This design was run with a modified .lib file in place of the original IHP SG13G2 PDK's. Gate delays, capacitances and power were changed (see the excerpt below), so these are not the results of the original IHP SG13G2. The PDK's .lef, .gds and wire RC files are unchanged.

## config.mk

```make
export PLATFORM = ihp-sg13g2
export DESIGN_NAME = wb_host_master_flat
export DESIGN_NICKNAME = d
export VERILOG_FILES = /design/src/rtl/wb_host_master_if.sv /design/src/rtl/wb_host_master.sv /design/src/flat_wrapper.sv
export SDC_FILE = /design/constraint.sdc
export NUM_CORES = 1
export LEC_CHECK = 0
export BUFFER_PORTS_ARGS = -buffer_cell sg13g2_buf_2
export CORE_UTILIZATION = 54
export CTS_BUF_LIST = sg13g2_buf_8
export CTS_CLUSTER_DIAMETER = 80
export CTS_CLUSTER_SIZE = 5
export DETAILED_ROUTE_END_ITERATION = 10
export LIB_FILES = /design/modified/sg13g2_stdcell_typ_1p20V_25C.lib
export PLACE_DENSITY = 0.88
export SLEW_MARGIN = 40
export SYNTH_ARGS = -nofsm -noshare
export SYNTH_HDL_FRONTEND = slang
export SYNTH_SLANG_ARGS = --single-unit
```

## constraint.sdc

```tcl
create_clock -name wb_clk_i -period 2.44 [get_ports wb_clk_i]
set_input_delay 0.488 -clock wb_clk_i [delete_from_list [all_inputs] [get_ports wb_clk_i]]
set_output_delay 0.488 -clock wb_clk_i [all_outputs]
set_load 0.02 [all_outputs]
```

## src/rtl/wb_host_master_if.sv

```systemverilog
// Command/response stream and Wishbone bus bundle for the host master.
// The master modport is the host-master view; slave is the environment view.
`timescale 1ns/1ps
interface wb_host_master_if;
   logic        cmd_valid_i;
   logic        cmd_ready_o;
   logic        cmd_we_i;
   logic [9:0]  cmd_adr_i;
   logic [3:0]  cmd_sel_i;
   logic [31:0] cmd_wdata_i;

   logic        rsp_valid_o;
   logic        rsp_ready_i;
   logic [31:0] rsp_rdata_o;
   logic        rsp_err_o;
   logic        rsp_timeout_o;

   logic [9:0]  wb_adr_o;
   logic [31:0] wb_dat_o;
   logic [31:0] wb_dat_i;
   logic [3:0]  wb_sel_o;
   logic        wb_we_o;
   logic        wb_cyc_o;
   logic        wb_stb_o;
   logic        wb_ack_i;
   logic        wb_err_i;

   modport master (
      input  cmd_valid_i, cmd_we_i, cmd_adr_i, cmd_sel_i, cmd_wdata_i,
      output cmd_ready_o,
      output rsp_valid_o, rsp_rdata_o, rsp_err_o, rsp_timeout_o,
      input  rsp_ready_i,
      output wb_adr_o, wb_dat_o, wb_sel_o, wb_we_o, wb_cyc_o, wb_stb_o,
      input  wb_dat_i, wb_ack_i, wb_err_i
   );

   modport slave (
      output cmd_valid_i, cmd_we_i, cmd_adr_i, cmd_sel_i, cmd_wdata_i,
      input  cmd_ready_o,
      input  rsp_valid_o, rsp_rdata_o, rsp_err_o, rsp_timeout_o,
      output rsp_ready_i,
      input  wb_adr_o, wb_dat_o, wb_sel_o, wb_we_o, wb_cyc_o, wb_stb_o,
      output wb_dat_i, wb_ack_i, wb_err_i
   );
endinterface

```

## src/rtl/wb_host_master.sv

```systemverilog
// Wishbone classic single-cycle host master: one command in, one bus cycle,
// one response out, with optional wait timeout and a registered interrupt edge.
`timescale 1ns/1ps
module wb_host_master #(
   parameter  int TIMEOUT_CYCLES = 256,
   localparam int CNT_W = ($clog2(TIMEOUT_CYCLES + 1) < 1) ? 1 : $clog2(TIMEOUT_CYCLES + 1)
) (
   input  logic                  wb_clk_i,
   input  logic                  wb_rst_i,
   wb_host_master_if.master      bus,
   input  logic                  int_i,
   output logic                  irq_o,
   output logic                  irq_rise_o
);

   typedef enum logic [1:0] {IDLE, BUS, RESP} state_e;

   localparam bit             TO_EN   = (TIMEOUT_CYCLES != 0);
   localparam logic [CNT_W-1:0] TO_LAST = CNT_W'((TIMEOUT_CYCLES == 0) ? 0 : TIMEOUT_CYCLES - 1);

   state_e           state_q, state_d;
   logic [9:0]       wb_adr_q, wb_adr_d;
   logic [31:0]      wb_dat_q, wb_dat_d;
   logic [3:0]       wb_sel_q, wb_sel_d;
   logic             wb_we_q, wb_we_d;
   logic             wb_cyc_q, wb_cyc_d;
   logic [CNT_W-1:0] cnt_q, cnt_d;
   logic             rsp_valid_q, rsp_valid_d;
   logic [31:0]      rsp_rdata_q, rsp_rdata_d;
   logic             rsp_err_q, rsp_err_d;
   logic             rsp_timeout_q, rsp_timeout_d;
   logic             irq_q, irq_d;
   logic             irq_rise_q, irq_rise_d;

   always_comb begin
      state_d       = state_q;
      wb_adr_d      = wb_adr_q;
      wb_dat_d      = wb_dat_q;
      wb_sel_d      = wb_sel_q;
      wb_we_d       = wb_we_q;
      wb_cyc_d      = wb_cyc_q;
      cnt_d         = cnt_q;
      rsp_valid_d   = rsp_valid_q;
      rsp_rdata_d   = rsp_rdata_q;
      rsp_err_d     = rsp_err_q;
      rsp_timeout_d = rsp_timeout_q;

      unique case (state_q)
         IDLE: begin
            if (bus.cmd_valid_i) begin
               wb_adr_d = bus.cmd_adr_i;
               wb_dat_d = bus.cmd_wdata_i;
               wb_sel_d = bus.cmd_sel_i;
               wb_we_d  = bus.cmd_we_i;
               wb_cyc_d = 1'b1;
               cnt_d    = '0;
               state_d  = BUS;
            end
         end
         BUS: begin
            // err wins over a simultaneous ack; timeout only when the slave is silent
            if (bus.wb_err_i || bus.wb_ack_i || (TO_EN && cnt_q == TO_LAST)) begin
               wb_cyc_d    = 1'b0;
               wb_we_d     = 1'b0;
               rsp_valid_d = 1'b1;
               state_d     = RESP;
               if (bus.wb_err_i) begin
                  rsp_err_d   = 1'b1;
                  rsp_rdata_d = '0;
               end else if (bus.wb_ack_i) begin
                  rsp_err_d   = 1'b0;
                  rsp_rdata_d = wb_we_q ? 32'h0 : bus.wb_dat_i;
               end else begin
                  rsp_err_d     = 1'b1;
                  rsp_timeout_d = 1'b1;
                  rsp_rdata_d   = '0;
               end
            end else begin
               cnt_d = cnt_q + CNT_W'(1);
            end
         end
         RESP: begin
            if (bus.rsp_ready_i) begin
               rsp_valid_d   = 1'b0;
               rsp_rdata_d   = '0;
               rsp_err_d     = 1'b0;
               rsp_timeout_d = 1'b0;
               state_d       = IDLE;
            end
         end
         default: state_d = IDLE;
      endcase
   end

   always_comb begin
      irq_d      = int_i;
      irq_rise_d = int_i & ~irq_q;
   end

   always_ff @(posedge wb_clk_i or negedge wb_rst_i) begin
      if (!wb_rst_i) begin
         state_q       <= IDLE;
         wb_adr_q      <= '0;
         wb_dat_q      <= '0;
         wb_sel_q      <= '0;
         wb_we_q       <= 1'b0;
         wb_cyc_q      <= 1'b0;
         cnt_q         <= '0;
         rsp_valid_q   <= 1'b0;
         rsp_rdata_q   <= '0;
         rsp_err_q     <= 1'b0;
         rsp_timeout_q <= 1'b0;
         irq_q         <= 1'b0;
         irq_rise_q    <= 1'b0;
      end else begin
         state_q       <= state_d;
         wb_adr_q      <= wb_adr_d;
         wb_dat_q      <= wb_dat_d;
         wb_sel_q      <= wb_sel_d;
         wb_we_q       <= wb_we_d;
         wb_cyc_q      <= wb_cyc_d;
         cnt_q         <= cnt_d;
         rsp_valid_q   <= rsp_valid_d;
         rsp_rdata_q   <= rsp_rdata_d;
         rsp_err_q     <= rsp_err_d;
         rsp_timeout_q <= rsp_timeout_d;
         irq_q         <= irq_d;
         irq_rise_q    <= irq_rise_d;
      end
   end

   assign bus.cmd_ready_o   = (state_q == IDLE);
   assign bus.rsp_valid_o   = rsp_valid_q;
   assign bus.rsp_rdata_o   = rsp_rdata_q;
   assign bus.rsp_err_o     = rsp_err_q;
   assign bus.rsp_timeout_o = rsp_timeout_q;
   assign bus.wb_adr_o      = wb_adr_q;
   assign bus.wb_dat_o      = wb_dat_q;
   assign bus.wb_sel_o      = wb_sel_q;
   assign bus.wb_we_o       = wb_we_q;
   assign bus.wb_cyc_o      = wb_cyc_q;
   assign bus.wb_stb_o      = wb_cyc_q;
   assign irq_o             = irq_q;
   assign irq_rise_o        = irq_rise_q;

endmodule

```

## src/flat_wrapper.sv

```systemverilog
// flat-port wrapper written by rule: the top's interface ports become plain ports
module wb_host_master_flat 
#(
   parameter  int TIMEOUT_CYCLES = 256,
   localparam int CNT_W = ($clog2(TIMEOUT_CYCLES + 1) < 1) ? 1 : $clog2(TIMEOUT_CYCLES + 1)
)
  (wb_clk_i, wb_rst_i, int_i, irq_o, irq_rise_o, bus_cmd_valid_i, bus_cmd_we_i, bus_cmd_adr_i, bus_cmd_sel_i, bus_cmd_wdata_i, bus_cmd_ready_o, bus_rsp_valid_o, bus_rsp_rdata_o, bus_rsp_err_o, bus_rsp_timeout_o, bus_rsp_ready_i, bus_wb_adr_o, bus_wb_dat_o, bus_wb_sel_o, bus_wb_we_o, bus_wb_cyc_o, bus_wb_stb_o, bus_wb_dat_i, bus_wb_ack_i, bus_wb_err_i);
  wb_host_master_if bus_i ();
  input  logic wb_clk_i;
  input  logic wb_rst_i;
  input  logic int_i;
  output logic irq_o;
  output logic irq_rise_o;
  input wire logic [$bits(bus_i.cmd_valid_i)-1:0] bus_cmd_valid_i;
  input wire logic [$bits(bus_i.cmd_we_i)-1:0] bus_cmd_we_i;
  input wire logic [$bits(bus_i.cmd_adr_i)-1:0] bus_cmd_adr_i;
  input wire logic [$bits(bus_i.cmd_sel_i)-1:0] bus_cmd_sel_i;
  input wire logic [$bits(bus_i.cmd_wdata_i)-1:0] bus_cmd_wdata_i;
  output wire logic [$bits(bus_i.cmd_ready_o)-1:0] bus_cmd_ready_o;
  output wire logic [$bits(bus_i.rsp_valid_o)-1:0] bus_rsp_valid_o;
  output wire logic [$bits(bus_i.rsp_rdata_o)-1:0] bus_rsp_rdata_o;
  output wire logic [$bits(bus_i.rsp_err_o)-1:0] bus_rsp_err_o;
  output wire logic [$bits(bus_i.rsp_timeout_o)-1:0] bus_rsp_timeout_o;
  input wire logic [$bits(bus_i.rsp_ready_i)-1:0] bus_rsp_ready_i;
  output wire logic [$bits(bus_i.wb_adr_o)-1:0] bus_wb_adr_o;
  output wire logic [$bits(bus_i.wb_dat_o)-1:0] bus_wb_dat_o;
  output wire logic [$bits(bus_i.wb_sel_o)-1:0] bus_wb_sel_o;
  output wire logic [$bits(bus_i.wb_we_o)-1:0] bus_wb_we_o;
  output wire logic [$bits(bus_i.wb_cyc_o)-1:0] bus_wb_cyc_o;
  output wire logic [$bits(bus_i.wb_stb_o)-1:0] bus_wb_stb_o;
  input wire logic [$bits(bus_i.wb_dat_i)-1:0] bus_wb_dat_i;
  input wire logic [$bits(bus_i.wb_ack_i)-1:0] bus_wb_ack_i;
  input wire logic [$bits(bus_i.wb_err_i)-1:0] bus_wb_err_i;
  assign bus_i.cmd_valid_i = bus_cmd_valid_i;
  assign bus_i.cmd_we_i = bus_cmd_we_i;
  assign bus_i.cmd_adr_i = bus_cmd_adr_i;
  assign bus_i.cmd_sel_i = bus_cmd_sel_i;
  assign bus_i.cmd_wdata_i = bus_cmd_wdata_i;
  assign bus_cmd_ready_o = bus_i.cmd_ready_o;
  assign bus_rsp_valid_o = bus_i.rsp_valid_o;
  assign bus_rsp_rdata_o = bus_i.rsp_rdata_o;
  assign bus_rsp_err_o = bus_i.rsp_err_o;
  assign bus_rsp_timeout_o = bus_i.rsp_timeout_o;
  assign bus_i.rsp_ready_i = bus_rsp_ready_i;
  assign bus_wb_adr_o = bus_i.wb_adr_o;
  assign bus_wb_dat_o = bus_i.wb_dat_o;
  assign bus_wb_sel_o = bus_i.wb_sel_o;
  assign bus_wb_we_o = bus_i.wb_we_o;
  assign bus_wb_cyc_o = bus_i.wb_cyc_o;
  assign bus_wb_stb_o = bus_i.wb_stb_o;
  assign bus_i.wb_dat_i = bus_wb_dat_i;
  assign bus_i.wb_ack_i = bus_wb_ack_i;
  assign bus_i.wb_err_i = bus_wb_err_i;
  wb_host_master #(.TIMEOUT_CYCLES(TIMEOUT_CYCLES)) u_core (.wb_clk_i(wb_clk_i), .wb_rst_i(wb_rst_i), .bus(bus_i), .int_i(int_i), .irq_o(irq_o), .irq_rise_o(irq_rise_o));
endmodule
```

## ihp-sg13g2_excerpts/config.mk

```make
# From ihp-sg13g2/config.mk (excerpt)
# A value set with ?= is a default, which the design's own settings replace.
export DONT_USE_CELLS += \
sg13g2_lgcp_1 \
sg13g2_sighold \
sg13g2_slgcp_1 \
sg13g2_dfrbp_2
export MIN_ROUTING_LAYER    ?= Metal2
export MAX_ROUTING_LAYER    ?= Metal5
```

## ihp-sg13g2_excerpts/tech.lef

```lef
# From ihp-sg13g2/lef/sg13g2_tech.lef (excerpt)
LAYER Metal2
  TYPE ROUTING ;
  DIRECTION VERTICAL ;
  PITCH 0.48 ;
  WIDTH 0.20 ;
END Metal2
LAYER Metal3
  TYPE ROUTING ;
  DIRECTION HORIZONTAL ;
  PITCH 0.42 ;
  WIDTH 0.20 ;
END Metal3
LAYER Metal4
  TYPE ROUTING ;
  DIRECTION VERTICAL ;
  PITCH 0.48 ;
  WIDTH 0.20 ;
END Metal4
LAYER Metal5
  TYPE ROUTING ;
  DIRECTION HORIZONTAL ;
  PITCH 0.42 ;
  WIDTH 0.20 ;
END Metal5
# From ihp-sg13g2/lef/sg13g2_stdcell.lef (excerpt)
SITE CoreSite
  CLASS CORE ;
  SIZE 0.48 BY 3.78 ;
END CoreSite
```

## ihp-sg13g2_excerpts/setRC.tcl

```tcl
# From ihp-sg13g2/setRC.tcl (excerpt)
# kohm/um and pF/um, for estimates until the routed wires are extracted.
set_layer_rc -layer Metal2 -resistance 2.53519E-03 -capacitance 1.69121E-04
set_layer_rc -layer Metal3 -resistance 1.54329E-03 -capacitance 1.82832E-04
set_layer_rc -layer Metal4 -resistance 6.31424E-04 -capacitance 1.66454E-04
set_layer_rc -layer Metal5 -resistance 6.84051E-04 -capacitance 8.57431E-05
set_wire_rc -signal -resistance 2.07259E-03 -capacitance 1.73072E-04
set_wire_rc -clock -resistance 2.48603E-03 -capacitance 1.44812E-04
```

## ihp-sg13g2_excerpts/modified/cells.lib

```liberty
/* modified .lib (not the original values) */
/* Excerpt of the modified library that the flow read. Cells: for some kinds of gate, the type with
   the most instances after synthesis of run 1. It also covers part of the worst setup path after
   synthesis of run 1. Delay tables are given for some arcs of that path, cut to the rows and
   columns near its slews and loads. Where several tables fit an arc's edges, the slowest sets its
   delay; tables that set no delay on this path are left out. The other tables are samples, cut to
   their first index points. Everything else is left out. */
/* /design/modified/sg13g2_stdcell_typ_1p20V_25C.lib (modified) */
library (sg13g2_stdcell_typ_1p20V_25C) {
  delay_model : table_lookup;
  capacitive_load_unit (1,pf);
  leakage_power_unit : "1pW";
  time_unit : "1ns";
  voltage_unit : "1V";
  nom_voltage : 1.2;
  power_lut_template (POWER_7x7ds1) {
    variable_1 : input_transition_time;
    variable_2 : total_output_net_capacitance;
  }
  lu_table_template (TIMING_DELAY_7x7ds1) {
    variable_1 : input_net_transition;
    variable_2 : total_output_net_capacitance;
  }
  power_lut_template (passive_POWER_7x1ds1) {
    variable_1 : input_transition_time;
  }
  cell (sg13g2_a21oi_1) {
    area : 9.072;
    cell_leakage_power : 109.898;
    pin (Y) {
      direction : "output";
      function : "!((A1*A2)+B1)";
      max_capacitance : 0.3;
      timing () {
        related_pin : "A1";
        timing_sense : negative_unate;
        timing_type : combinational;
        cell_rise (TIMING_DELAY_7x7ds1) {
          index_1 ("0.0186, 0.0966, 0.174");
          index_2 ("0.001, 0.0234");
          values ( \
            "0.0487866, 0.185851", \
            "0.0755537, 0.219608", \
            "0.0902061, 0.24799" \
          );
        }
      }
    }
    pin (A1) {
      direction : "input";
      capacitance : 0.0036167;
      rise_capacitance : 0.0035831;
      fall_capacitance : 0.0036503;
    }
    pin (A2) {
      direction : "input";
      capacitance : 0.00365939;
      rise_capacitance : 0.00371498;
      fall_capacitance : 0.00360379;
    }
    pin (B1) {
      direction : "input";
      capacitance : 0.00345395;
      rise_capacitance : 0.00353856;
      fall_capacitance : 0.00336935;
    }
  }
  cell (sg13g2_and2_1) {
    area : 9.072;
    cell_leakage_power : 107.336;
    pin (X) {
      direction : "output";
      function : "(A*B)";
      max_capacitance : 0.3;
      timing () {
        related_pin : "B";
        timing_sense : positive_unate;
        timing_type : combinational;
        cell_rise (TIMING_DELAY_7x7ds1) {
          index_1 ("0.0186, 0.0966, 0.174");
          index_2 ("0.001, 0.0234");
          values ( \
            "0.0708644, 0.139707", \
            "0.101782, 0.171414", \
            "0.12286, 0.19369" \
          );
        }
      }
    }
    pin (A) {
      direction : "input";
      capacitance : 0.00312735;
      rise_capacitance : 0.00312958;
      fall_capacitance : 0.00312511;
    }
    pin (B) {
      direction : "input";
      capacitance : 0.00311943;
      rise_capacitance : 0.00318508;
      fall_capacitance : 0.00305377;
    }
  }
  cell (sg13g2_buf_1) {
    area : 7.2576;
    cell_leakage_power : 93.7694;
    pin (X) {
      direction : "output";
      function : "A";
      max_capacitance : 0.3;
      timing () {
        related_pin : "A";
        timing_sense : positive_unate;
        timing_type : combinational;
        cell_rise (TIMING_DELAY_7x7ds1) {
          index_1 ("0.0186, 0.0966, 0.174");
          index_2 ("0.001, 0.0234, 0.039, 0.0648");
          values ( \
            "0.0730603, 0.169513, 0.23357, 0.339304", \
            "0.121972, 0.219365, 0.283526, 0.389094", \
            "0.152568, 0.251045, 0.315084, 0.42083" \
          );
        }
      }
    }
    pin (A) {
      direction : "input";
      capacitance : 0.00296504;
      rise_capacitance : 0.00300348;
      fall_capacitance : 0.00292661;
    }
  }
  cell (sg13g2_dfrbpq_1) {
    area : 48.9888;
    cell_leakage_power : 673.881;
    pin (Q) {
      direction : "output";
      function : "IQ";
      max_capacitance : 0.3;
      timing () {
        related_pin : "CLK";
        timing_sense : non_unate;
        timing_type : rising_edge;
        cell_rise (TIMING_DELAY_7x7ds1) {
          index_1 ("0.0186, 0.0966, 0.174");
          index_2 ("0.001, 0.0234, 0.039");
          values ( \
            "0.187574, 0.265867, 0.317846", \
            "0.23266, 0.311642, 0.363761", \
            "0.263462, 0.3423, 0.394405" \
          );
        }
      }
    }
    pin (CLK) {
      direction : "input";
      capacitance : 0.00390525;
      rise_capacitance : 0.00418678;
      fall_capacitance : 0.00357679;
      internal_power () {
        rise_power (passive_POWER_7x1ds1) {
          index_1 ("0.0186, 0.0966");
          values ( \
            "0.00762229, 0.00735574" \
          );
        }
      }
    }
    pin (D) {
      direction : "input";
      capacitance : 0.00200166;
      rise_capacitance : 0.00198744;
      fall_capacitance : 0.00201591;
    }
    pin (RESET_B) {
      direction : "input";
      capacitance : 0.00717219;
      rise_capacitance : 0.00718619;
      fall_capacitance : 0.00716052;
    }
    ff (IQ,IQN) {
      clear : "RESET_B'";
      clocked_on : "CLK";
      next_state : "D";
    }
  }
  cell (sg13g2_inv_1) {
    area : 5.4432;
    cell_leakage_power : 91.9847;
    pin (Y) {
      direction : "output";
      function : "!(A)";
      max_capacitance : 0.3;
      timing () {
        related_pin : "A";
        timing_sense : negative_unate;
        timing_type : combinational;
        cell_rise (TIMING_DELAY_7x7ds1) {
          index_1 ("0.0186, 0.0966, 0.174");
          index_2 ("0.001, 0.0234");
          values ( \
            "0.0199478, 0.08235", \
            "0.0386384, 0.123558", \
            "0.0479755, 0.156199" \
          );
        }
      }
    }
    pin (A) {
      direction : "input";
      capacitance : 0.0030395;
      rise_capacitance : 0.00309435;
      fall_capacitance : 0.00298465;
    }
  }
  cell (sg13g2_mux2_1) {
    area : 18.144;
    cell_leakage_power : 330.094;
    pin (X) {
      direction : "output";
      function : "(!S*A0)+(S*A1)";
      max_capacitance : 0.3;
      timing () {
        related_pin : "S";
        timing_sense : negative_unate;
        timing_type : combinational;
        when : "(A0 * !A1)";
        cell_fall (TIMING_DELAY_7x7ds1) {
          index_1 ("0.174, 0.3294");
          index_2 ("0.001, 0.0234, 0.039");
          values ( \
            "0.222256, 0.298026, 0.339884", \
            "0.257349, 0.333227, 0.37497" \
          );
        }
      }
      internal_power () {
        related_pin : "S";
        rise_power (POWER_7x7ds1) {
          index_1 ("0.0186, 0.0966");
          index_2 ("0.001, 0.0234");
          values ( \
            "0.00671681, 0.00699845", \
            "0.00664922, 0.00691658" \
          );
        }
      }
    }
    pin (A0) {
      direction : "input";
      capacitance : 0.00272494;
      rise_capacitance : 0.00276655;
      fall_capacitance : 0.00268332;
    }
    pin (A1) {
      direction : "input";
      capacitance : 0.00282692;
      rise_capacitance : 0.00286836;
      fall_capacitance : 0.00278547;
    }
    pin (S) {
      direction : "input";
      capacitance : 0.0049493;
      rise_capacitance : 0.00499466;
      fall_capacitance : 0.00490395;
    }
  }
  cell (sg13g2_nand2_1) {
    area : 7.2576;
    cell_leakage_power : 68.2463;
    pin (Y) {
      direction : "output";
      function : "!(A*B)";
      max_capacitance : 0.3;
      timing () {
        related_pin : "A";
        timing_sense : negative_unate;
        timing_type : combinational;
        cell_rise (TIMING_DELAY_7x7ds1) {
          index_1 ("0.0186, 0.0966, 0.174");
          index_2 ("0.001, 0.0234");
          values ( \
            "0.0297606, 0.113787", \
            "0.0572543, 0.169662", \
            "0.0709749, 0.213933" \
          );
        }
      }
    }
    pin (A) {
      direction : "input";
      capacitance : 0.00265506;
      rise_capacitance : 0.00269343;
      fall_capacitance : 0.00261668;
    }
    pin (B) {
      direction : "input";
      capacitance : 0.00273987;
      rise_capacitance : 0.00284835;
      fall_capacitance : 0.00263138;
    }
  }
  cell (sg13g2_nor2_1) {
    area : 7.2576;
    cell_leakage_power : 111.117;
    pin (Y) {
      direction : "output";
      function : "!(A+B)";
      max_capacitance : 0.3;
    }
    pin (A) {
      direction : "input";
      capacitance : 0.00297987;
      rise_capacitance : 0.00295194;
      fall_capacitance : 0.0030078;
    }
    pin (B) {
      direction : "input";
      capacitance : 0.00286068;
      rise_capacitance : 0.00293291;
      fall_capacitance : 0.00278843;
    }
  }
  cell (sg13g2_nor2b_1) {
    area : 9.072;
    pin (Y) {
      direction : "output";
      function : "!(A+!B_N)";
      max_capacitance : 0.3;
      timing () {
        related_pin : "B_N";
        timing_sense : positive_unate;
        timing_type : combinational;
        cell_rise (TIMING_DELAY_7x7ds1) {
          index_1 ("0.0186, 0.0966, 0.174");
          index_2 ("0.001, 0.0234");
          values ( \
            "0.084112, 0.237743", \
            "0.123352, 0.277272", \
            "0.148577, 0.302709" \
          );
        }
      }
    }
    pin (A) {
      direction : "input";
      capacitance : 0.00286501;
      rise_capacitance : 0.00293743;
      fall_capacitance : 0.00279259;
    }
    pin (B_N) {
      direction : "input";
      capacitance : 0.00222061;
      rise_capacitance : 0.00225021;
      fall_capacitance : 0.00219103;
    }
  }
  cell (sg13g2_o21ai_1) {
    area : 9.072;
    cell_leakage_power : 154.501;
    pin (Y) {
      direction : "output";
      function : "!((A1+A2)*B1)";
      max_capacitance : 0.3;
      timing () {
        related_pin : "A1";
        timing_sense : negative_unate;
        timing_type : combinational;
        cell_rise (TIMING_DELAY_7x7ds1) {
          index_1 ("0.0186, 0.0966, 0.174");
          index_2 ("0.001, 0.0234, 0.039");
          values ( \
            "0.0862255, 0.288479, 0.426969", \
            "0.122999, 0.330281, 0.469137", \
            "0.14691, 0.366057, 0.505421" \
          );
        }
      }
      internal_power () {
        related_pin : "B1";
        rise_power (POWER_7x7ds1) {
          index_1 ("0.0186, 0.0966, 0.174");
          index_2 ("0.001, 0.0234, 0.039");
          values ( \
            "0.000932116, 0.00121478, 0.00121058", \
            "0.000847703, 0.00108487, 0.00110632", \
            "0.000929313, 0.00100525, 0.0010803" \
          );
        }
      }
    }
    pin (A1) {
      direction : "input";
      capacitance : 0.00451788;
      rise_capacitance : 0.004642;
      fall_capacitance : 0.00439375;
    }
    pin (A2) {
      direction : "input";
      capacitance : 0.0044764;
      rise_capacitance : 0.0047269;
      fall_capacitance : 0.0042259;
    }
    pin (B1) {
      direction : "input";
      capacitance : 0.0043009;
      rise_capacitance : 0.00442149;
      fall_capacitance : 0.00418032;
    }
  }
  cell (sg13g2_or4_1) {
    area : 14.5152;
    cell_leakage_power : 135.279;
    pin (X) {
      direction : "output";
      function : "(A+B+C+D)";
      max_capacitance : 0.3;
      timing () {
        related_pin : "A";
        timing_sense : positive_unate;
        timing_type : combinational;
        cell_rise (TIMING_DELAY_7x7ds1) {
          index_1 ("0.0186, 0.0966");
          index_2 ("0.001, 0.0234, 0.039");
          values ( \
            "0.105378, 0.214018, 0.282947", \
            "0.172583, 0.280984, 0.349936" \
          );
        }
      }
    }
    pin (A) {
      direction : "input";
      capacitance : 0.00300191;
      rise_capacitance : 0.00301718;
      fall_capacitance : 0.00298663;
    }
    pin (B) {
      direction : "input";
      capacitance : 0.00289669;
      rise_capacitance : 0.00293741;
      fall_capacitance : 0.00285599;
    }
    pin (C) {
      direction : "input";
      capacitance : 0.00285869;
      rise_capacitance : 0.00291783;
      fall_capacitance : 0.00279957;
    }
    pin (D) {
      direction : "input";
      capacitance : 0.00276346;
      rise_capacitance : 0.00288442;
      fall_capacitance : 0.00264249;
    }
  }
}
```

# results with the modified .lib
# --- After elaboration in Yosys (flattened, before gate mapping) ---
# Index checks and enable logic that the tools add are counted.
word_totals:
  reg_bits: 96
  in_bits: 86
  out_inout_bits: 87
  elab_cells: 65
op_classes:
  n_addsub: 1
  n_eq_ne: 9
  mux: 29
  bitwise: 2
  reduce_logical: 11
op_table:
  columns: ["cell", "n"]
  rows:
  - ["$mux W32", 5]
  - ["$pmux W32 S2", 1]
  - ["$mux W9", 2]
  - ["$pmux W9 S2", 1]
  - ["$reduce_and A3 Y1", 4]
  - ["$mux W1", 11]
  - ["$ne A2 B2 Y1 const B", 5]
  - ["$pmux W1 S2", 5]
  - ["$add A9 B1 Y9 const B", 1]
  - ["$eq A9 B8 Y1 const B", 1]
  - ["$mux W2", 3]
  - ["$pmux W2 S3", 1]
  - ["$reduce_and A5 Y1", 1]
  - ["$reduce_bool A2 Y1", 2]
  - ["$eq A2 B1 Y1 const B", 1]
  - ["$eq A2 B2 Y1 const B", 1]
  - ["$logic_not A2 Y1", 1]
  - ["$logic_or A1 B1 Y1", 2]
  - ["$ne A2 B1 Y1 const B", 1]
  - ["$reduce_and A2 Y1", 1]
  - ["$and A1 B1 Y1", 1]
  - ["$not A1 Y1", 1]

# --- Depth between registers and ports, before layout ---
# Gate-level depths: netlist of run 1.
depth:
  word_depth: 5
  depth_mapped: 7
  ltp_nobuf: 5

# --- Least setup slack after synthesis of run 1 ---
# OpenSTA, ideal clock, no wires.
synth_timing:
  kind: "input -> register"
  from: "in bus_cmd_valid_i"
  to: "reg u_core.wb_adr_q[0] (netlist: u_core.bus.wb_adr_o[0])"
  setup_ns: 0.150
  arrival_time_ns: 1.544
  t_required_ns: 2.290
  setup_slack_ns: 0.746
  stages: 5
  path_buffers: 2
  path_cell_list: "nor2b_1 -> and2_1 -> buf_1 -> buf_1 -> mux2_1"
synth_via:
  elab_chain_len: 1
synth_rtl:
  columns: ["element", "line_no", "rtl"]
  rows:
  - ["start: declaration", "flat_wrapper.sv:14", "input wire logic [$bits(bus_i.cmd_valid_i)-1:0] bus_cmd_valid_i;"]
  - ["$reduce_and A2 Y1 (no line)", null, null]
  - ["end signal: assignment", "wb_host_master.sv:117", "wb_adr_q <= wb_adr_d;"]
  - ["end: declaration", "wb_host_master.sv:22", "logic [9:0] wb_adr_q, wb_adr_d;"]
# Every way passes these cells.
# A chain may end at the register's enable or synchronous reset.

# --- Final worst setup path of run 1 ---
layout_timing:
  from: "reg u_core.cnt_q[3]"
  to: "reg u_core.rsp_rdata_q[15] (netlist: u_core.bus.rsp_rdata_o[15])"
layout_via:
  elab_chain_len: 4
layout_rtl:
  columns: ["element", "line_no", "rtl"]
  rows:
  - ["start: declaration", "wb_host_master.sv:27", "logic [CNT_W-1:0] cnt_q, cnt_d;"]
  - ["start signal: assignment", "wb_host_master.sv:122", "cnt_q <= cnt_d;"]
  - ["$eq A9 B8 Y1", "wb_host_master.sv:62", "if (bus.wb_err_i || bus.wb_ack_i || (TO_EN && cnt_q == TO_LAST)) begin"]
  - ["$logic_or A1 B1 Y1", "wb_host_master.sv:62", null]
  - ["$ne A2 B1 Y1 (no line)", null, null]
  - ["$reduce_and A3 Y1 (no line)", null, null]
  - ["end signal: assignment", "wb_host_master.sv:124", "rsp_rdata_q <= rsp_rdata_d;"]
  - ["end: declaration", "wb_host_master.sv:29", "logic [31:0] rsp_rdata_q, rsp_rdata_d;"]
# Every way passes these cells.

# --- Use of the excerpt's cells after synthesis of run 1 ---
synth_cell_usage:
  columns: ["cell_type", "n", "total_area_um2"]
  rows:
  - ["dfrbpq_1", 96, 4702.9]
  - ["mux2_1", 52, 943.5]
  - ["o21ai_1", 42, 381.0]
  - ["nand2_1", 42, 304.8]
  - ["inv_1", 41, 223.2]
  - ["buf_1", 11, 79.8]
  - ["nor2_1", 8, 58.1]
  - ["a21oi_1", 5, 45.4]
  - ["and2_1", 5, 45.4]
  - ["nor2b_1", 4, 36.3]
  - ["or4_1", 1, 14.5]
  - ["types not in the excerpt (15)", 37, 522.4]
  - ["total", 344, 7357.2]

# --- Cell delays on the worst setup path before layout of run 1 ---
# OpenSTA, ideal clock, no wires.
synth_path_start:
  kind: "input -> register"
  port_arrival_ns: 0.4880
synth_path_arcs:
  columns: ["cell_type", "arc", "edges", "input_transition_ns", "fanout", "output_load_pF", "cell_delay_ns"]
  rows:
  - ["nor2b_1", "B_N->Y", "rise->rise", 0.0000, 4, 0.0134, 0.1601]
  - ["and2_1", "B->X", "rise->rise", 0.1569, 1, 0.0030, 0.1245]
  - ["buf_1", "A->X", "rise->rise", 0.0298, 7, 0.0215, 0.1684]
  - ["buf_1", "A->X", "rise->rise", 0.1413, 10, 0.0500, 0.3466]
  - ["mux2_1", "S->X", "rise->fall", 0.3104, 1, 0.0020, 0.2565]
synth_capture:
  arrival_time_ns: 1.5441
  t_required_ns: 2.2905
  setup_slack_ns: 0.7464

# results with the modified .lib
==> results.cfg, run 1 <==
[placement]
place_congestion = 0.590
dp.final_hpwl_mm = 13.2
portBuffers = 172

[cts]
cts_tree = done
clk_latency_ns = 0.39
clkTransAtPathRegs_ns = 0.05
postCtsSetupBuffers = 0
cts_buffers = 17
ctsLongestPathBuffers = 2
cts_root_buf = buf_8
clock-sinks = 96
cts_resized = 0
postCtsHoldBufs = 0
htree_levels = 4

[timing]
setup_tns_ns = 0
hold_violations = 0
drv_fanout = 1
grt_setup_unrepaired = false
setup_viol = 0
fin_crit_sh_pct = 86.7
period_minus_slack_ns = 2.12
slew_viol_final = 0
relSlewSlack_pct = 81.2
skew_ns = 0.00395
max_freq_mhz = 473
max_slew.worst_pin.slew_ns = 0.472

[finish]
final_cell_mix = 181 x buf_2, 96 x dfrbpq_1, 52 x mux2_1, 42 x nand2_1, 42 x o21ai_1
final_layout_size_suffix_gt1_share_pct = 36.9
n_fill_cell = 541
antenna_cells = 0
nets = 644
seqCellArea_um2 = 4700
final_util_pct = 71.6
syn2layout_area_growth_pct = 28.1
final_common_cell = buf_2
multiInputGateArea_um2 = 2180

[critical_path]
start_kind = flip-flop
cp.arrival_ns = 2.36
crit_path_max_incr_delay_ns = 0.49
worstPathRequired_ns = 2.68
crit_family = simple AND/OR/NAND/NOR gates
reg2reg_depth = 5
end_kind = flip-flop
path_class = flip-flop to flip-flop
path_max_fanout = 8
crit_chain = nand3_1 > or4_1 > a22oi_1 > buf_2 > o21ai_1
critPathBufInv = 1
path_depth = 5
cpMaxStageDelayCell = or4_1
r2r_slack_ns = 0.32

[global_routing]
gr-total-overflow = 0
track_usage_pct = 9.40
grt_pass1_vias = 3351
antenna_found_initial = 0
grt_max_degree = 17
grt_first_pass_wirelength_mm = 24.5

[floorplan]
rows = 30
die_area_um2 = 23000
die_width_um = 152
nWellTaps = 0
start_util_pct = 55.9
coreArea_um2 = 13200
die_h_um = 152
ios = 173

[run_status]
violations = fanout limit
outcome = finished with violations

[synthesis]
synth.distinct_cells = 26
synthCells = 344
syn_nets = 430
ys_warn_count = 1
syn_avg_cell_area_um2 = 21.4
ys_ff_latch = 96
ys_seq_area_share_pct = 63.9
netlist_area_um2 = 7360

[detailed_routing]
drt_wl_total_mm = 16.1
initialDrtViolationCount = 161
vias = 3184
viasPerCell = 5.73
first_pass_iters = 4
wl_per_cell_um = 28.9
metal4WireLength_um = 357
post-route-drc-count = 0
ant_nets = 0
wl_metal2_mm = 8.72
wl_metal3_mm = 6.98

[min_path]
hold_path_class = primary input to flip-flop
hold_depth = 1

[power_and_ir_drop]
peakVddDrop_mv = 8.58
power_density_nw_per_um2 = 474
power_leakage_nw = 319

[run]
drv_cap = 0
## area by class of cell
type                       instances  share of cell area, %
clock buffer                      17                   4.25
inverter                          41                   2.37
multi-input combinational        191                   23.1
sequential                        96                   49.9
timing repair buffer             211                   20.4
## sequential cells by signal, indices dropped and copies added (netlist names)
| register | count |
|---|---|
| u_core.cnt_q | 9 |
| u_core.bus.wb_sel_o | 4 |
| u_core.bus.wb_cyc_o | 1 |
| u_core.bus.wb_we_o | 1 |
| u_core.bus.rsp_timeout_o | 1 |
| u_core.bus.wb_dat_o | 32 |
| u_core.bus.rsp_err_o | 1 |
| u_core.bus.rsp_rdata_o | 32 |
| u_core.bus.wb_adr_o | 10 |
| u_core.bus.rsp_valid_o | 1 |
| u_core.irq_o | 1 |
| u_core.irq_rise_o | 1 |
| u_core.state_q | 2 |
## final timing paths
path,to,start
setup / recovery,u_core.bus.rsp_rdata_o[15]$_DFFE_PN0P_,u_core.cnt_q[3]$_DFFE_PN0P_
hold / removal,u_core.irq_o$_DFF_PN0_,int_i
setup reg to reg,u_core.bus.rsp_rdata_o[15]$_DFFE_PN0P_,u_core.cnt_q[3]$_DFFE_PN0P_
hold reg to reg,u_core.irq_rise_o$_DFF_PN0_,u_core.irq_o$_DFF_PN0_
max in group asynchronous,u_core.bus.wb_adr_o[0]$_DFFE_PN0P_,wb_rst_i
min in group asynchronous,u_core.bus.rsp_rdata_o[27]$_DFFE_PN0P_,wb_rst_i
## kinds of logic after synthesis
| family | Yosys count | synth area share, % |
|---|---|---|
| buffers and inverters | 57 | 6.49 |
| muxes | 52 | 12.8 |
| AOI/OAI and AO/OA | 57 | 7.50 |
| DFF | 96 | 63.9 |
| and+or+nand+nor | 82 | 9.27 |
## metrics by stage
step | hold slack (ns) | std cells | total power, W | worst slack, ns | area [um^2]
floorplan | 0.309 | 344 | 0.00313 | 0.746 | 7360
CTS | 0.217 | 556 | 0.00450 | 0.348 | 9430
global route | 0.204 | 556 | 0.00469 | 0.174 | 9430
finish | 0.229 | 556 | 0.00447 | 0.325 | 9430
detailed placement | 0.313 | 539 | 0.00369 | 0.355 | 9020
global placement | 0.293 | 538 | 0.00364 | 0.436 | 9020
## per-layer routing
layer   up-vias  part of all wire, %  global-route usage, %
Metal1     1656                    -                      -
Metal4        0                  2.2                      0
Metal3       79                   43                   14.3
Metal5        -                    0                      0
Metal2     1449                   54                   24.6
## report_power, final
group          switching, W  internal (W)
clock              0.000450      0.000347
sequential         0.000236       0.00202
combinational      0.000914      0.000499
total               0.00160       0.00287
## cell usage after synthesis
cell type  instances  share of area, %
dfrbpq_1          96                64
or4_1              1              0.20
o21ai_1           42               5.2
buf_8              1              0.32
a21oi_1            5              0.62
or2_1              1              0.12
nand3b_1           1              0.17
nor2b_1            4              0.49
nor4_1             1              0.15
nand2b_1           3              0.37
a22oi_1            4              0.59
nand4_1            3              0.44
nand3_1            5              0.62
nand2_1           42               4.1
nor2_1             8              0.79
nor3_1             4              0.49
buf_4              1              0.20
and2_1             5              0.62
a221oi_1           3              0.59
mux2_1            52                13
buf_1             11               1.1
inv_1             41               3.0
buf_16             3               1.8
and3_1             3              0.52
a21o_1             3              0.52
or2_2              1              0.15
No activity file was read; power rests on OpenSTA's default activity.
==> run 2: changes to the inputs <==
--- a/config.mk
+++ b/config.mk
@@ -6,13 +6,13 @@
 export NUM_CORES = 1
 export LEC_CHECK = 0
 export BUFFER_PORTS_ARGS = -buffer_cell sg13g2_buf_2
-export CORE_UTILIZATION = 54
+export CORE_UTILIZATION = 51
 export CTS_BUF_LIST = sg13g2_buf_8
 export CTS_CLUSTER_DIAMETER = 80
 export CTS_CLUSTER_SIZE = 5
 export DETAILED_ROUTE_END_ITERATION = 10
 export LIB_FILES = /design/modified/sg13g2_stdcell_typ_1p20V_25C.lib
-export PLACE_DENSITY = 0.88
+export PLACE_DENSITY = 0.84
 export SLEW_MARGIN = 40
 export SYNTH_ARGS = -nofsm -noshare
 export SYNTH_HDL_FRONTEND = slang
==> constraint.sdc (replaced) <==
create_clock -name wb_clk_i -period 2.3 [get_ports wb_clk_i]
set_input_delay 0.46 -clock wb_clk_i [delete_from_list [all_inputs] [get_ports wb_clk_i]]
set_output_delay 0.46 -clock wb_clk_i [all_outputs]
set_load 0.02 [all_outputs]
# results with the modified .lib
==> run 2 against run 1 <==
Largest cell class unchanged; sequential cell count unchanged; highest routed layer unchanged; first-iteration DRC count down 16%; hold slack lost 0.024 ns; critical endpoint is now u_core.bus.rsp_rdata_o[4]$_DFFE_PN0P_; the flow still finishes with violations (fanout limit).
==> results.cfg, run 2 (synthesized netlist as in run 1, its figures left out) <==
[cts]
clkTransAtPathRegs_ns = 0.05
postCtsHoldBufs = 0
cts_tree = done
clock-sinks = 96
ctsLongestPathBuffers = 2
htree_levels = 4
cts_root_buf = buf_8
clk_latency_ns = 0.39
postCtsSetupBuffers = 0
cts_resized = 0
cts_buffers = 17

[power_and_ir_drop]
power.share.switching_pct = 35.9
p_int_w = 0.00305
p_switching_w = 0.00171
pwr-share-seq_pct = 50.4
power_density_nw_per_um2 = 502
power_leakage_nw = 362
peakVddDrop_mv = 10.5
comb_power_share_pct = 31.5
clockPowerShare_pct = 18.0

[run]
drv_cap = 0

[detailed_routing]
viasPerCell = 5.68
first_pass_iters = 4
drt_wl_total_mm = 16.3
post-route-drc-count = 0
initialDrtViolationCount = 136
wl_per_cell_um = 29.2
ant_nets = 0
vias = 3171

[global_routing]
grt_max_degree = 17
grt_pass1_vias = 3367
grt_first_pass_wirelength_mm = 24.1
track_usage_pct = 9.01
antenna_found_initial = 0
gr-total-overflow = 0

[timing]
max_slew.worst_pin.slew_ns = 0.489
skew_ns = 0.00460
drv_fanout = 1
slew_viol_final = 0
hold_violations = 0
relSlewSlack_pct = 80.5
fin_crit_sh_pct = 90.8
grt_setup_unrepaired = false
max_freq_mhz = 479
setup_tns_ns = 0
setup_viol = 0
period_minus_slack_ns = 2.09

[floorplan]
start_util_pct = 52.5
die_width_um = 155
nWellTaps = 0
die_h_um = 155
die_area_um2 = 24100
rows = 31
coreArea_um2 = 14000
ios = 173

[finish]
syn2layout_area_growth_pct = 28.7
nets = 646
final_cell_mix = 177 x buf_2, 96 x dfrbpq_1, 52 x mux2_1, 42 x nand2_1, 42 x o21ai_1
final_common_cell = buf_2
antenna_cells = 0
final_layout_size_suffix_gt1_share_pct = 35.8
final_area_um2 = 9470

[min_path]
hold_path_class = primary input to flip-flop
hold_start = int_i
holdPathEnd = u_core.irq_o$_DFF_PN0_
hold_depth = 1

[critical_path]
startpoint = u_core.cnt_q[0]$_DFFE_PN0P_
cp.arrival_ns = 2.32
worstPathRequired_ns = 2.53
reg2reg_depth = 6
r2r_slack_ns = 0.21
crit_path_max_incr_delay_ns = 0.47
path_class = flip-flop to flip-flop
r2r_end = u_core.bus.rsp_rdata_o[4]$_DFFE_PN0P_
crit_chain = nand3_1 > or4_1 > a22oi_1 > buf_8 > buf_1 > o21ai_1
end_kind = flip-flop
path_max_fanout = 8
cpMaxStageDelayCell = or4_1
reg2reg_from = u_core.cnt_q[0]$_DFFE_PN0P_
start_kind = flip-flop

[placement]
place_congestion = 0.526
portBuffers = 172
dp.final_hpwl_mm = 13.5
postPlaceCellArea_um2 = 9060

[run_status]
outcome = finished with violations
violations = fanout limit
-- run 2: routing by layer --
layer | vias to the layer above | routed length, um | track usage [%]
Metal1 | 1658 | - | -
Metal5 | - | 0 | 0
Metal3 | 55 | 6500 | 12.9
Metal2 | 1458 | 9430 | 24.3
Metal4 | 0 | 365 | 0.191
-- run 2: power by group through the flow --
stage	sequential, W	clock [W]	combinational, W
final	0.00240	0.000858	0.00150
after global routing	0.00245	0.000929	0.00162
after CTS	0.00241	0.000875	0.00152
after detailed placement	0.00243	0	0.00151
after global placement	0.00240	0	0.00147
after floorplan	0.00269	0	0.000623
-- run 2: cell type report --
class / instances / area, um^2
clock buffer: 17 / 401
sequential: 96 / 4700
timing repair buffer: 213 / 1960
fill: 639 / 4540
inverter: 41 / 223
multi-input combinational: 191 / 2180
-- run 2: worst max path at each step --
stage,to,slack (ns)
global route,u_core.bus.rsp_rdata_o[4]$_DFFE_PN0P_,0.08
floorplan,u_core.bus.wb_adr_o[0]$_DFFE_PN0P_,0.63
global placement,u_core.bus.rsp_rdata_o[10]$_DFFE_PN0P_,0.32
detailed placement,u_core.bus.rsp_rdata_o[4]$_DFFE_PN0P_,0.26
finish,u_core.bus.rsp_rdata_o[4]$_DFFE_PN0P_,0.21
CTS,u_core.bus.rsp_rdata_o[4]$_DFFE_PN0P_,0.25
-- run 2: critical path: cells and delay by family (launching register included) --
kind	cells	cell delay (ns)
and+or+nand+nor	2	0.73
buffers and inverters	2	0.51
AOI/OAI and AO/OA	2	0.38
DFF	1	0.31
-- run 2: per-stage QoR --
step                      total power [W]  setup slack, ns  util (%)  instances  hold WS [ns]
after floorplan                   0.00332            0.634         -        344         0.309
after detailed placement          0.00394            0.263      64.7        541         0.301
final                             0.00476            0.211      67.6        558         0.205
after global routing              0.00500           0.0801      67.6        558         0.177
after global placement            0.00387            0.323      64.7        541         0.290
after CTS                         0.00480            0.245      67.6        558         0.190
==> run 3: changes to the inputs <==
==> constraint.sdc (replaced) <==
create_clock -name wb_clk_i -period 2.4 [get_ports wb_clk_i]
set_input_delay 0.48 -clock wb_clk_i [delete_from_list [all_inputs] [get_ports wb_clk_i]]
set_output_delay 0.48 -clock wb_clk_i [all_outputs]
set_load 0.02 [all_outputs]
# results with the modified .lib
==> run 3 against run 2 <==
The run still ends with fanout limit unresolved; power shrank 4.5%; clock power fell by 3.8%; clock skew grew 0.0013 ns; setup slack better by 0.17 ns; hold slack better by 0.022 ns; largest cell class unchanged; highest routed layer unchanged.
==> results.cfg, run 3 (synthesized netlist as in run 1, its figures left out) <==
[finish]
n_fill_cell = 644
syn2layout_area_growth_pct = 28.5
final_common_cell = buf_2
final_cell_mix = 177 x buf_2, 96 x dfrbpq_1, 52 x mux2_1, 42 x nand2_1, 42 x o21ai_1
antenna_cells = 0
multiInputGateArea_um2 = 2180
final_layout_size_suffix_gt1_share_pct = 35.8
nets = 646
seqCellArea_um2 = 4700
final_util_pct = 67.5

[power_and_ir_drop]
pwr-share-seq_pct = 50.6
power_leakage_nw = 362
comb_power_share_pct = 31.3
p_int_w = 0.00291
power_density_nw_per_um2 = 480
power.share.switching_pct = 35.9
clockPowerShare_pct = 18.2
peakVddDrop_mv = 6.60
p_switching_w = 0.00163

[placement]
place_congestion = 0.527
dp.final_hpwl_mm = 13.0
portBuffers = 172

[cts]
cts_resized = 0
ctsLongestPathBuffers = 2
cts_tree = done
clkTransAtPathRegs_ns = 0.06
cts_buffers = 17
htree_levels = 4
clock-sinks = 96
cts_root_buf = buf_8
clk_latency_ns = 0.39
postCtsSetupBuffers = 0
postCtsHoldBufs = 0

[critical_path]
end_kind = flip-flop
path_max_fanout = 8
reg2reg_depth = 5
crit_path_max_incr_delay_ns = 0.41
worstPathRequired_ns = 2.63
r2r_slack_ns = 0.38
start_kind = flip-flop
crit_chain = nand3_1 > or4_1 > a22oi_1 > buf_1 > o21ai_1
path_class = flip-flop to flip-flop
crit_family = simple AND/OR/NAND/NOR gates
critPathBufInv = 1
r2r_end = u_core.bus.rsp_rdata_o[15]$_DFFE_PN0P_
cpMaxStageDelayCell = buf_1
reg2reg_from = u_core.cnt_q[0]$_DFFE_PN0P_
cp.arrival_ns = 2.25

[timing]
holdWs_ns = 0.227
slew_viol_final = 0
skew_ns = 0.00587
hold_violations = 0
max_slew.worst_pin.slew_ns = 0.464
setup_viol = 0
relSlewSlack_pct = 81.5
setup_tns_ns = 0
fin_crit_sh_pct = 84.0
drv_fanout = 1
grt_setup_unrepaired = false
period_minus_slack_ns = 2.02
max_freq_mhz = 496

[detailed_routing]
viasPerCell = 5.61
vias = 3131
ant_nets = 0
initialDrtViolationCount = 182
post-route-drc-count = 0
first_pass_iters = 4
wl_per_cell_um = 29.1
drt_wl_total_mm = 16.2

[min_path]
hold_depth = 1
hold_path_class = primary input to flip-flop
holdPathEnd = u_core.irq_o$_DFF_PN0_
hold_start = int_i

[floorplan]
nWellTaps = 0
rows = 31
ios = 173
die_area_um2 = 24100
coreArea_um2 = 14000
die_h_um = 155
die_width_um = 155
start_util_pct = 52.5

[run_status]
violations = fanout limit
outcome = finished with violations

[global_routing]
antenna_found_initial = 0
gr-total-overflow = 0
grt_max_degree = 17
grt_first_pass_wirelength_mm = 24.4
track_usage_pct = 9.06
grt_pass1_vias = 3337

[run]
drv_cap = 0
-- run 3: power groups by stage --
stage	sequential [W]	combinational, W	clock, W
2_1_floorplan	0.00258	0.000597	0
3_3_place_gp	0.00230	0.00140	0
3_5_place_dp	0.00232	0.00142	0
4_1_cts	0.00230	0.00144	0.000840
5_1_grt	0.00235	0.00154	0.000899
6_report	0.00230	0.00142	0.000825
-- run 3: routing by layer --
metal   track usage, %  wire [um]
Metal5               0          0
Metal4               0        383
Metal3            12.4       6250
Metal2            25.4       9590
-- run 3: metrics by stage --
stage          power [W]  instances  worst slack [ns]  instance area [um^2]
2_1_floorplan    0.00318        344             0.714                  7360
3_3_place_gp     0.00369        540             0.409                  9040
3_5_place_dp     0.00375        541             0.338                  9050
4_1_cts          0.00458        558             0.371                  9450
5_1_grt          0.00479        558             0.152                  9450
6_report         0.00454        558             0.384                  9450
-- run 3: worst max path at each step --
stage,from,end,depth (start not counted),slack [ns]
final,u_core.cnt_q[0]$_DFFE_PN0P_,u_core.bus.rsp_rdata_o[15]$_DFFE_PN0P_,5,0.38
after global routing,u_core.cnt_q[3]$_DFFE_PN0P_,u_core.bus.rsp_rdata_o[15]$_DFFE_PN0P_,5,0.15
after CTS,u_core.cnt_q[0]$_DFFE_PN0P_,u_core.bus.rsp_rdata_o[15]$_DFFE_PN0P_,5,0.37
after detailed placement,bus_wb_ack_i,u_core.bus.rsp_rdata_o[2]$_DFFE_PN0P_,8,0.34
after global placement,bus_wb_ack_i,u_core.bus.rsp_rdata_o[10]$_DFFE_PN0P_,8,0.41
after floorplan,bus_cmd_valid_i,u_core.bus.wb_adr_o[0]$_DFFE_PN0P_,5,0.71
-- run 3: final cells by class --
type	instances	share of cell area, %
Clock buffer	17	4.24
Inverter	41	2.36
Multi-Input combinational cell	191	23.0
Sequential cell	96	49.8
Timing Repair Buffer	213	20.6
